--- config.mk ---
export PLATFORM = asap7
export DESIGN_NAME = pipe_trace_buf
export DESIGN_NICKNAME = d
export VERILOG_FILES = /design/src/rtl/pipe_trace_buf.sv
export SDC_FILE = /design/constraint.sdc
export NUM_CORES = 2
export LEC_CHECK = 0
export ABC_AREA = 1
export ABC_CLOCK_PERIOD_IN_PS = 601
export CAP_MARGIN = 20
export CELL_PAD_IN_SITES_DETAIL_PLACEMENT = 1
export CELL_PAD_IN_SITES_GLOBAL_PLACEMENT = 1
export CORE_MARGIN = 2
export CORE_UTILIZATION = 40
export CORNER = BC
export DETAILED_ROUTE_END_ITERATION = 8
export DONT_BUFFER_PORTS = 1
export GPL_TIMING_DRIVEN = 0
export PLACE_DENSITY = 0.76
export SLEW_MARGIN = 0
export SYNTH_ARGS = -nofsm -noshare
export SYNTH_HDL_FRONTEND = slang
export SYNTH_SLANG_ARGS = --single-unit
export TNS_END_PERCENT = 1
--- constraint.sdc ---
# times in ps, capacitances in fF
create_clock -name clk -period 601 [get_ports clk]
set_clock_uncertainty 10 [all_clocks]
set_input_delay 0 -clock clk [delete_from_list [all_inputs] [get_ports clk]]
set_output_delay 0 -clock clk [all_outputs]
set_load 2 [all_outputs]
--- src/rtl/pipe_trace_buf.sv ---
// Qualified-cycle pipeline trace buffer with arm/trigger/post-trigger capture; TRACE_TSTAMP_EN adds per-entry cycle stamps.
// Readout has 1-cycle registered latency; no backpressure, every qualified sample is accepted while capturing.
module pipe_trace_buf #(
   parameter int W   = 32,
   parameter int NCH = 4,
   parameter int AW  = 4
) (
   input  logic              clk,
   input  logic              rst_n,
   input  logic [NCH*W-1:0]  ch_data,
   input  logic [NCH-1:0]    ch_valid,
   input  logic              arm,
   input  logic              abort,
   input  logic [NCH-1:0]    trig_mask,
   input  logic [W-1:0]      trig_value,
   input  logic [AW-1:0]     post_cnt,
   input  logic [AW-1:0]     rd_idx,
   output logic [NCH*W-1:0]  rd_data,
   output logic [NCH-1:0]    rd_valid,
   output logic [31:0]       rd_tstamp,
   output logic [AW:0]       count,
   output logic [AW-1:0]     trig_idx,
   output logic              armed,
   output logic              triggered,
   output logic              done
);
   localparam int DEPTH = 1 << AW;
   localparam logic [AW:0] FULL = (AW+1)'(DEPTH);

   typedef enum logic [1:0] {
      S_IDLE  = 2'd0,
      S_ARMED = 2'd1,
      S_POST  = 2'd2,
      S_DONE  = 2'd3
   } state_t;

   state_t          state_q, state_d;
   logic [AW-1:0]   wr_ptr_q, wr_ptr_d;
   logic [AW:0]     count_q, count_d;
   logic [AW-1:0]   trig_ptr_q, trig_ptr_d;
   logic [AW-1:0]   post_q, post_d;
   logic            triggered_q, triggered_d;
   logic [NCH*W-1:0] rd_data_q, rd_data_d;
   logic [NCH-1:0]  rd_valid_q, rd_valid_d;

   logic [NCH*W-1:0] mem_dat_q [DEPTH];
   logic [NCH-1:0]   mem_vld_q [DEPTH];

   logic            hit;
   logic            qual;
   logic            we;
   logic [AW-1:0]   oldest;
   logic [AW-1:0]   rd_addr;
   logic            in_range;

   always_comb begin
      hit = 1'b0;
      for (int i = 0; i < NCH; i++) begin
         if (trig_mask[i] && ch_valid[i] && (ch_data[i*W +: W] == trig_value))
            hit = 1'b1;
      end
   end

   assign qual = ((state_q == S_ARMED) || (state_q == S_POST)) && (|ch_valid);

   always_comb begin
      state_d     = state_q;
      wr_ptr_d    = wr_ptr_q;
      count_d     = count_q;
      trig_ptr_d  = trig_ptr_q;
      post_d      = post_q;
      triggered_d = triggered_q;
      we          = 1'b0;
      if (abort) begin
         state_d     = S_IDLE;
         triggered_d = 1'b0;
      end else if (arm) begin
         // An AW-bit post count can never exceed DEPTH-1, so the trigger entry always survives.
         state_d     = S_ARMED;
         wr_ptr_d    = '0;
         count_d     = '0;
         triggered_d = 1'b0;
         post_d      = post_cnt;
      end else if (qual) begin
         we       = 1'b1;
         wr_ptr_d = wr_ptr_q + 1'b1;
         if (count_q != FULL)
            count_d = count_q + 1'b1;
         if (state_q == S_ARMED) begin
            if (hit) begin
               triggered_d = 1'b1;
               trig_ptr_d  = wr_ptr_q;
               state_d     = (post_q == '0) ? S_DONE : S_POST;
            end
         end else begin
            post_d = post_q - 1'b1;
            if (post_q == AW'(1))
               state_d = S_DONE;
         end
      end
   end

   always_ff @(posedge clk or negedge rst_n) begin
      if (!rst_n) begin
         state_q     <= S_IDLE;
         wr_ptr_q    <= '0;
         count_q     <= '0;
         trig_ptr_q  <= '0;
         post_q      <= '0;
         triggered_q <= 1'b0;
         rd_data_q   <= '0;
         rd_valid_q  <= '0;
      end else begin
         state_q     <= state_d;
         wr_ptr_q    <= wr_ptr_d;
         count_q     <= count_d;
         trig_ptr_q  <= trig_ptr_d;
         post_q      <= post_d;
         triggered_q <= triggered_d;
         rd_data_q   <= rd_data_d;
         rd_valid_q  <= rd_valid_d;
      end
   end

   always_ff @(posedge clk) begin
      if (we) begin
         mem_dat_q[wr_ptr_q] <= ch_data;
         mem_vld_q[wr_ptr_q] <= ch_valid;
      end
   end

   // Once full, the next write slot is also the oldest entry.
   assign oldest   = (count_q == FULL) ? wr_ptr_q : '0;
   assign rd_addr  = oldest + rd_idx;
   assign in_range = ({1'b0, rd_idx} < count_q);

   always_comb begin
      rd_data_d  = '0;
      rd_valid_d = '0;
      if (in_range) begin
         rd_data_d  = mem_dat_q[rd_addr];
         rd_valid_d = mem_vld_q[rd_addr];
      end
   end

`ifdef TRACE_TSTAMP_EN
   logic [31:0] tsc_q, tsc_d;
   logic [31:0] rd_tstamp_q, rd_tstamp_d;
   logic [31:0] mem_ts_q [DEPTH];

   always_comb begin
      tsc_d = tsc_q + 32'd1;
      if (arm && !abort)
         tsc_d = '0;
      rd_tstamp_d = '0;
      if (in_range)
         rd_tstamp_d = mem_ts_q[rd_addr];
   end

   always_ff @(posedge clk or negedge rst_n) begin
      if (!rst_n) begin
         tsc_q       <= '0;
         rd_tstamp_q <= '0;
      end else begin
         tsc_q       <= tsc_d;
         rd_tstamp_q <= rd_tstamp_d;
      end
   end

   always_ff @(posedge clk) begin
      if (we)
         mem_ts_q[wr_ptr_q] <= tsc_q;
   end

   assign rd_tstamp = rd_tstamp_q;
`else
   assign rd_tstamp = '0;
`endif

   assign rd_data   = rd_data_q;
   assign rd_valid  = rd_valid_q;
   assign count     = count_q;
   assign trig_idx  = trig_ptr_q - oldest;
   assign armed     = (state_q == S_ARMED) || (state_q == S_POST);
   assign triggered = triggered_q;
   assign done      = (state_q == S_DONE);
endmodule

--- asap7_excerpts/config.mk ---
# From asap7/config.mk (excerpt)
# A value set with ?= is a default, which the design's own settings replace.
export DONT_USE_CELLS          = *x1p*_ASAP7* *xp*_ASAP7*
export DONT_USE_CELLS          += SDF* ICG*
export IO_PLACER_H             ?= M4
export IO_PLACER_V             ?= M5
export PLACE_DENSITY ?= 0.60
export MIN_ROUTING_LAYER       ?= M2
export MIN_CLK_ROUTING_LAYER   ?= M4
export MAX_ROUTING_LAYER       ?= M7
--- asap7_excerpts/tech.lef ---
# From asap7/lef/asap7_tech_1x_201209.lef (excerpt)
LAYER M1
  TYPE ROUTING ;
  DIRECTION VERTICAL ;
  PITCH 0.036 ;
  WIDTH 0.018 ;
END M1
LAYER M2
  TYPE ROUTING ;
  DIRECTION HORIZONTAL ;
  WIDTH 0.018 ;
  PITCH 0.045 0.036 ;
END M2
LAYER M3
  TYPE ROUTING ;
  DIRECTION VERTICAL ;
  PITCH 0.036 ;
  WIDTH 0.018 ;
END M3
LAYER M4
  TYPE ROUTING ;
  DIRECTION HORIZONTAL ;
  PITCH 0.048 ;
  WIDTH 0.024 ;
END M4
LAYER M5
  TYPE ROUTING ;
  DIRECTION VERTICAL ;
  PITCH 0.048 ;
  WIDTH 0.024 ;
END M5
LAYER M6
  TYPE ROUTING ;
  DIRECTION HORIZONTAL ;
  PITCH 0.064 ;
  WIDTH 0.032 ;
END M6
LAYER M7
  TYPE ROUTING ;
  DIRECTION VERTICAL ;
  PITCH 0.064 ;
  WIDTH 0.032 ;
  TYPE ROUTING ;
  DIRECTION VERTICAL ;
END M7
# From asap7/lef/asap7sc7p5t_28_R_1x_220121a.lef (excerpt)
SITE asap7sc7p5t
  CLASS CORE ;
  SIZE 0.054 BY 0.270 ;
END asap7sc7p5t
--- asap7_excerpts/setRC.tcl ---
# From asap7/setRC.tcl (excerpt)
# kohm/um and fF/um, for estimates until the routed wires are extracted.
set_layer_rc -layer M2 -resistance 4.62311E-02 -capacitance 1.84542E-01
set_layer_rc -layer M3 -resistance 3.63251E-02 -capacitance 1.53955E-01
set_layer_rc -layer M4 -resistance 2.03083E-02 -capacitance 1.89434E-01
set_layer_rc -layer M5 -resistance 1.93005E-02 -capacitance 1.71593E-01
set_layer_rc -layer M6 -resistance 1.18619E-02 -capacitance 1.76146E-01
set_layer_rc -layer M7 -resistance 1.25311E-02 -capacitance 1.47030E-01
set_wire_rc -signal -resistance 3.23151E-02 -capacitance 1.73323E-01
set_wire_rc -clock -resistance 5.13971E-02 -capacitance 1.44549E-01
--- asap7_excerpts/cells.lib ---
/* An excerpt, not the whole library; the values are those that the flow read. It holds, for a
   selection of cell families, the type with the most total area after synthesis. Some cells of the
   worst setup path after synthesis are included. Delay tables are given for some arcs of that path,
   cut to the rows and columns near its slews and loads. Where several tables fit an arc's edges,
   the slowest sets its delay; tables that set no delay on this path are left out. The other tables
   are samples, cut to their first index points. All files have the units and conditions of the
   first. Other cells, attributes and tables are omitted. */
/* asap7/lib/NLDM/asap7sc7p5t_AO_RVT_FF_nldm_211120.lib.gz */
library (asap7sc7p5t_AO_RVT_FF_nldm_211120) {
  delay_model : table_lookup;
  capacitive_load_unit (1,ff);
  leakage_power_unit : "1pW";
  time_unit : "1ps";
  voltage_unit : "1V";
  nom_temperature : 0;
  nom_voltage : 0.77;
  operating_conditions (PVT_0P77V_0C) {
    process : 1;
    temperature : 0;
    voltage : 0.77;
  }
  cell (AOI21x1_ASAP7_75t_R) {
    area : 0.11664;
    leakage_power () {
      value : 80.7926;
    }
    pin (Y) {
      direction : output;
      function : "(!A1 * !B) + (!A2 * !B)";
      max_capacitance : 23.04;
    }
    pin (A1) {
      direction : input;
      capacitance : 1.23979;
    }
    pin (A2) {
      direction : input;
      capacitance : 1.08977;
    }
    pin (B) {
      direction : input;
      capacitance : 1.24162;
    }
  }
}
/* asap7/lib/NLDM/asap7sc7p5t_INVBUF_RVT_FF_nldm_220122.lib.gz */
library (asap7sc7p5t_INVBUF_RVT_FF_nldm_211120) {
  lu_table_template (delay_template_7x7_x1) {
    variable_1 : input_net_transition;
    variable_2 : total_output_net_capacitance;
  }
  cell (BUFx2_ASAP7_75t_R) {
    area : 0.0729;
    pin (Y) {
      direction : output;
      function : "A";
      max_capacitance : 92.16;
      timing () {
        related_pin : "A";
        timing_sense : positive_unate;
        timing_type : combinational;
        cell_fall (delay_template_7x7_x1) {
          index_1 ("10, 20");
          index_2 ("5.76, 11.52, 23.04, 46.08");
          values ( \
            "21.0313, 27.9712, 41.4448, 68.2199", \
            "24.1683, 31.066, 44.5322, 71.325" \
          );
        }
      }
    }
    pin (A) {
      direction : input;
      capacitance : 0.577042;
    }
  }
  cell (INVx1_ASAP7_75t_R) {
    area : 0.04374;
    pin (Y) {
      direction : output;
      function : "!A";
      max_capacitance : 46.08;
      timing () {
        related_pin : "A";
        timing_sense : negative_unate;
        timing_type : combinational;
        cell_rise (delay_template_7x7_x1) {
          index_1 ("5, 10, 20");
          index_2 ("0.72, 1.44, 2.88");
          values ( \
            "5.14806, 7.10554, 10.9386", \
            "6.61307, 8.77241, 12.5882", \
            "8.68634, 11.5546, 16.0743" \
          );
        }
      }
    }
    pin (A) {
      direction : input;
      capacitance : 0.683716;
    }
  }
}
/* asap7/lib/NLDM/asap7sc7p5t_SIMPLE_RVT_FF_nldm_211120.lib.gz */
library (asap7sc7p5t_SIMPLE_RVT_FF_nldm_250407) {
  lu_table_template (delay_template_7x7) {
    variable_1 : input_net_transition;
    variable_2 : total_output_net_capacitance;
  }
  cell (FAx1_ASAP7_75t_R) {
    area : 0.20412;
    pin (CON) {
      direction : output;
      function : "(!A * !B) + (!A * !CI) + (!B * !CI)";
      max_capacitance : 46.08;
      timing () {
        related_pin : "B";
        timing_sense : negative_unate;
        timing_type : combinational;
        when : "(!A * CI)";
        cell_rise (delay_template_7x7) {
          index_1 ("10, 20, 40");
          index_2 ("0.72, 1.44");
          values ( \
            "16.3148, 20.2073", \
            "19.2649, 23.1567", \
            "24.4961, 29.095" \
          );
        }
      }
    }
    pin (SN) {
      direction : output;
      function : "(A * B * !CI) + (A * !B * CI) + (!A * B * CI) + (!A * !B * !CI)";
      max_capacitance : 46.08;
    }
    pin (A) {
      direction : input;
      capacitance : 2.04328;
    }
    pin (B) {
      direction : input;
      capacitance : 2.24198;
    }
    pin (CI) {
      direction : input;
      capacitance : 1.65129;
    }
  }
  cell (NAND2x1_ASAP7_75t_R) {
    area : 0.08748;
    pin (Y) {
      direction : output;
      function : "(!A) + (!B)";
      max_capacitance : 46.08;
      timing () {
        related_pin : "A";
        timing_sense : negative_unate;
        timing_type : combinational;
        cell_fall (delay_template_7x7) {
          index_1 ("5, 10, 20, 40");
          index_2 ("0.72, 1.44");
          values ( \
            "5.66927, 7.16922", \
            "6.52672, 8.19198", \
            "7.63134, 9.55224", \
            "8.94421, 11.3913" \
          );
        }
      }
    }
    pin (A) {
      direction : input;
      capacitance : 1.07898;
    }
    pin (B) {
      direction : input;
      capacitance : 1.08055;
    }
  }
  cell (NOR2x1_ASAP7_75t_R) {
    area : 0.08748;
    cell_leakage_power : 45.8729;
    leakage_power () {
      value : 45.8729;
    }
    pin (Y) {
      direction : output;
      function : "(!A * !B)";
      max_capacitance : 46.08;
    }
    pin (A) {
      direction : input;
      capacitance : 1.08944;
    }
    pin (B) {
      direction : input;
      capacitance : 1.10419;
    }
  }
  cell (XOR2x2_ASAP7_75t_R) {
    area : 0.16038;
    pin (Y) {
      direction : output;
      function : "(A * !B) + (!A * B)";
      max_capacitance : 92.16;
      timing () {
        related_pin : "B";
        timing_sense : non_unate;
        timing_type : combinational;
        cell_rise (delay_template_7x7) {
          index_1 ("5, 10, 20, 40");
          index_2 ("1.44, 2.88");
          values ( \
            "23.7563, 26.3745", \
            "25.3921, 28.0178", \
            "28.3523, 30.9757", \
            "32.7811, 35.3928" \
          );
        }
      }
    }
    pin (A) {
      direction : input;
      capacitance : 0.995826;
    }
    pin (B) {
      direction : input;
      capacitance : 1.08174;
    }
  }
}
/* asap7/lib/NLDM/asap7sc7p5t_SEQ_RVT_FF_nldm_220123.lib */
library (asap7sc7p5t_SEQ_RVT_FF_nldm_220123) {
  power_lut_template (passive_power_template_7x1) {
    variable_1 : input_transition_time;
  }
  cell (DFFHQNx1_ASAP7_75t_R) {
    area : 0.2916;
    leakage_power () {
      value : 150.698;
    }
    pin (QN) {
      direction : output;
      function : "IQN";
      max_capacitance : 46.08;
    }
    pin (CLK) {
      direction : input;
      capacitance : 0.52201;
      internal_power () {
        when : "(!D * !QN)";
        fall_power (passive_power_template_7x1) {
          index_1 ("5, 10");
          values ( \
            "0.729938, 0.724046" \
          );
        }
      }
    }
    pin (D) {
      direction : input;
      capacitance : 0.62135;
    }
    ff (IQN,IQNN) {
      clocked_on : "CLK";
      next_state : "!D";
    }
  }
}
# The excerpt's cells in the synthesized netlist
# synth_cells_by_type
lib_cell	n	total_area_um2
DFFHQNx1	2112	615.859
AOI21x1	1598	186.391
NOR2x1	1846	161.488
NAND2x1	1723	150.728
BUFx2	1039	75.743
INVx1	621	27.163
XOR2x2	22	3.528
FAx1	4	0.816
types not in the excerpt (31)	3848	413.882
total	12813	1635.599

# Worst setup path after synthesis, arc by arc
# No wires, ideal clock.
# synth_path_start
path_kind	reg-to-reg
launch_clock_arrival_ps	0.0
# synth_path_arcs
lib_cell	arc	edge_in_out	input_transition_ps	output_load_fF	arc_delay_ps	t_out_ps
DFFASRHQNx1	CLK -> QN	rise -> rise	0.0	0.69	35.3	35.3
BUFx3	A -> Y	rise -> rise	13.3	5.29	18.1	53.4
NAND2x1	A -> Y	rise -> fall	13.8	0.68	6.9	60.2
INVx1	A -> Y	fall -> rise	10.9	1.16	8.2	68.4
AND4x1	A -> Y	rise -> rise	10.1	0.69	20.1	88.5
BUFx3	A -> Y	rise -> rise	10.5	7.10	19.0	107.6
NAND2x2	B -> Y	rise -> fall	17.3	3.67	10.6	118.1
NOR2x1	B -> Y	fall -> rise	15.0	2.24	13.0	131.1
FAx1	B -> CON	rise -> fall	18.0	2.24	22.3	153.4
FAx1	B -> CON	fall -> rise	31.5	1.08	24.4	177.8
XOR2x2	B -> Y	rise -> rise	32.1	1.08	30.4	208.2
XOR2x2	B -> Y	rise -> rise	8.3	0.69	23.5	231.7
BUFx3	A -> Y	rise -> rise	6.9	6.76	17.7	249.3
INVx2	A -> Y	rise -> fall	16.6	4.04	10.7	260.1
BUFx3	A -> Y	fall -> fall	13.5	9.47	22.3	282.4
BUFx2	A -> Y	fall -> fall	18.7	12.39	31.7	314.1
AOI21x1	B -> Y	fall -> rise	33.4	1.08	15.0	329.1
NAND2x1	B -> Y	rise -> fall	18.0	1.09	8.4	337.6
AOI21x1	A2 -> Y	fall -> rise	10.8	0.62	8.6	346.2
# synth_path_end
t_arrival_ps	346.2
t_required_ps	575.6
slack_ps	229.4

==> flow_metrics.py <==
metrics = {
    "job": {
        "cap_viol_max_count": 0,
    },
    "layout": {
        "diodes": 0,
        "synthToLayoutAreaGrowth_pct": 13.0,
        "seqCellArea_um2": 673,
        "final-instance-count-excl-fill": 15470,
        "final_layout_size_suffix_gt1_share_pct": 26.5,
        "fillCellCount": 26209,
        "design_area_mm2": 0.00185,
        "multi_input_area_um2": 838,
        "fin_nets": 14843,
        "final_util_pct": 45.4,
    },
    "detailed_routing": {
        "firstDrtPassIters": 5,
        "drc": 0,
        "ant_nets": 0,
        "wl_per_cell_um": 4.07,
        "viasPerCell": 8.41,
        "via_count": 130150,
        "wirelength_um": 62900,
        "drtIter0Drc": 2017,
    },
    "clock_network": {
        "cts_sinks": 2264,
        "cts_tree": "done",
        "cts-htree-levels": 3,
        "ctsResizeCount": 0,
        "cts_buffers": 123,
        "clk_latency_ps": 113,
        "cts.path.max_buffers": 4,
        "clock-root-buffer": "BUFx16f",
        "path_clk_slew_ps": 21,
    },
    "die": {
        "core_mm2": 0.00407,
        "fp.dieH_um": 67.9,
        "start_util_pct": 40.2,
        "die_w_um": 67.9,
        "rows": 236,
        "dieArea_mm2": 0.00462,
        "ios": 356,
    },
    "worst_setup_path": {
        "crit_top_cell": "BUFx2",
        "crit_buf_inv": 8,
        "cp.arrival_ps": 620,
        "cp.required_ps": 683,
        "max_stage_delay_ps": 58,
        "end_kind": "flip-flop",
        "crit_start": "count[1]",
        "cp_cell_sequence": "BUFx3, NAND2x1, INVx1, AND4x1, BUFx3, NAND2x2, NOR2x1, FAx1, BUFx2, BUFx2, INVx1, BUFx2, BUFx2, AOI21x1, AOI21x1, OAI21x1, NAND2x1, AOI21x1",
        "critPathKind": "flip-flop to flip-flop",
        "r2r_start": "count[1]",
        "startpoint_type": "flip-flop",
        "r2r_slack_ps": 63,
        "path_max_fanout": 10,
        "cp_top_family": "buffers and inverters",
        "crit_slowest_cell": "BUFx2",
    },
    "logic_synthesis": {
        "yosysWarnings": 1,
        "ys_seq_area_share_pct": 41.2,
        "ys_types": 39,
        "ys_ff_latch": 2264,
        "synth_area_mm2": 0.00164,
        "async_reset_ff_share_pct": 6.71,
        "synthCells": 12813,
        "synth_ff_type": "DFFHQNx1",
        "syn_area_per_cell_um2": 0.128,
    },
    "grt": {
        "grt_pass1_wl_um": 83700,
        "grt_use_total_pct": 15.6,
        "grt_max_degree": 63,
        "grt-ovfl-total": 0,
        "grt_pass1_vias": 111197,
    },
    "place": {
        "port_buffers": 0,
        "hpwl_um": 41200,
        "dp_slack_ps": 96.8,
        "dp_cells": 13707,
        "placed_area_mm2": 0.00166,
        "gp_congestion": 0.624,
    },
    "sta": {
        "period_needed_ps": 538,
        "finalCritPeriodShare_pct": 89.6,
        "max_freq_mhz": 1860,
        "layout_setup_ws_ps": 62.8,
        "rsz0062_at_grt": "no",
        "finalMaxSlewViolations": 0,
        "tns_ps": 0,
        "worst_slew_pin_slew_ps": 288,
        "hold_viol_final": 0,
        "finalSetupViolCount": 0,
        "slew_headroom_pct": 10.1,
    },
    "status": {
        "status": "finished, final reports clean",
    },
    "power_and_ir_drop": {
        "ir_drop_uv": 4940,
        "power_density_mw_per_mm2": 8890,
        "p_leak_nw": 1140,
    },
    "worst_hold_path": {
        "holdCritPathClass": "input port to flip-flop",
        "hp-start": "ch_data[98]",
    },
}
==> timing repair <==
item,CTS,global route
endpoints found under the hold margin,2406,0
setup buffers,0,0
hold buffers,1534,0
==> cell type report <==
cell class | instances | area share, %
tap | 710 | 1.12
clock buffer | 189 | 3.56
buffer | 1243 | 5.23
inverter | 624 | 1.48
multi-input combinational | 8680 | 45.3
clock inverter | 37 | 0.248
sequential | 2264 | 36.4
timing repair buffer | 1539 | 6.14
tie | 184 | 0.436
==> worst register-to-register path: stages (launching register included) <==
cell and delay [ps]:
DFFASRHQNx1 41, BUFx3 20, NAND2x1 13, INVx1 10
AND4x1 13, BUFx3 21, NAND2x2 27, NOR2x1 15
FAx1 44, BUFx2 17, BUFx2 16, INVx1 45
BUFx2 75, BUFx2 82, AOI21x1 16, AOI21x1 12
OAI21x1 16, NAND2x1 15, AOI21x1 11
==> cell families (layout without fill, tap and decap cells) <==
kind of cell               count (synthesis)  count (layout)  synth area share (%)
AOI/OAI and AO/OA                       4597            4597                  28.8
xor gates and xnor gates                  67              67                 0.657
adders and majority gates                  5               5                0.0579
buffers and inverters                   1867            3632                  7.58
DFF                                     2264            2264                  41.2
other                                      2             184               0.00535
and+or+nand+nor                         4011            4011                  21.7
==> synthesized netlist by cell type, types with 133 or more instances <==
cell type	n	area [um^2]
NAND2x1	1723	151
BUFx2	1039	75.7
AO21x1	1997	175
NOR2x1	1846	161
BUFx3	133	11.6
OA21x2	534	54.5
DFFASRHQNx1	152	57.6
OAI21x1	423	49.3
AND2x2	298	26.1
AOI21x1	1598	186
INVx1	621	27.2
DFFHQNx1	2112	616
==> path summary, 6_finish.rpt <==
path / to / cells past startpoint
setup / recovery: rd_data[96] / 18
hold / removal: mem_dat_q[11][98] / 10
setup reg to reg: rd_data[96] / 18
hold reg to reg: mem_dat_q[13][98] / 2
max in group asynchronous: rd_data[23] / 16
min in group asynchronous: rd_data[85] / 13
==> cells in the final DEF (no fill, tap or decap), drive strengths merged, types with 2 or more instances in the layout <==
| cell type | synthesis | layout |
|---|---|---|
| BUF | 1243 | 2971 |
| TIELO | 1 | 32 |
| AND4 | 23 | 23 |
| AO21 | 1997 | 1997 |
| XOR2 | 22 | 22 |
| AO221 | 2 | 2 |
| INV | 624 | 656 |
| DFFASRHQN | 152 | 152 |
| OA21 | 534 | 534 |
| AOI211 | 2 | 2 |
| OAI21 | 423 | 423 |
| NOR3 | 10 | 10 |
| CKINVDC | 0 | 5 |
| OA211 | 4 | 4 |
| NAND2 | 1724 | 1724 |
| AND2 | 298 | 298 |
| OR4 | 7 | 7 |
| NOR2 | 1846 | 1846 |
| OAI22 | 4 | 4 |
| AOI21 | 1598 | 1598 |
| OR5 | 4 | 4 |
| AOI22 | 29 | 29 |
| NAND3 | 37 | 37 |
| XNOR2 | 45 | 45 |
| DFFHQN | 2112 | 2112 |
| TIEHI | 1 | 152 |
| AND3 | 60 | 60 |
| FA | 4 | 4 |
| AO22 | 4 | 4 |
==> stage by stage <==
stage                     hold slack (ps)  total power, mW
after CTS                           0.257             16.3
after floorplan                     -26.9             10.3
final                                18.0             16.4
after global routing                 11.8             16.7
after global placement              -16.2             10.7
after detailed placement            -21.5             10.8
==> registers in the layout, indices dropped and copies added (netlist names) <==
name and count:
mem_dat_q 2048, rd_data 128, mem_vld_q 64, count 5, post_q 4, rd_valid 4, trig_ptr_q 4, wr_ptr_q 4
state_q 2, triggered 1
==> where the power goes <==
part | internal [mW] | switching [mW]
Clock | 3.31 | 2.23
Combinational | 1.54 | 1.81
Sequential | 6.90 | 0.634
==> metal layers <==
metal	global-route usage [%]	wire [um]	up-vias
M4	6.60	9300	1146
M7	0.0651	38	-
M6	0.192	116	16
M3	31.0	29300	9474
M5	4.66	3070	65
M2	34.0	21100	74455
M1	-	-	44994
(Power assumes the default switching activity.)
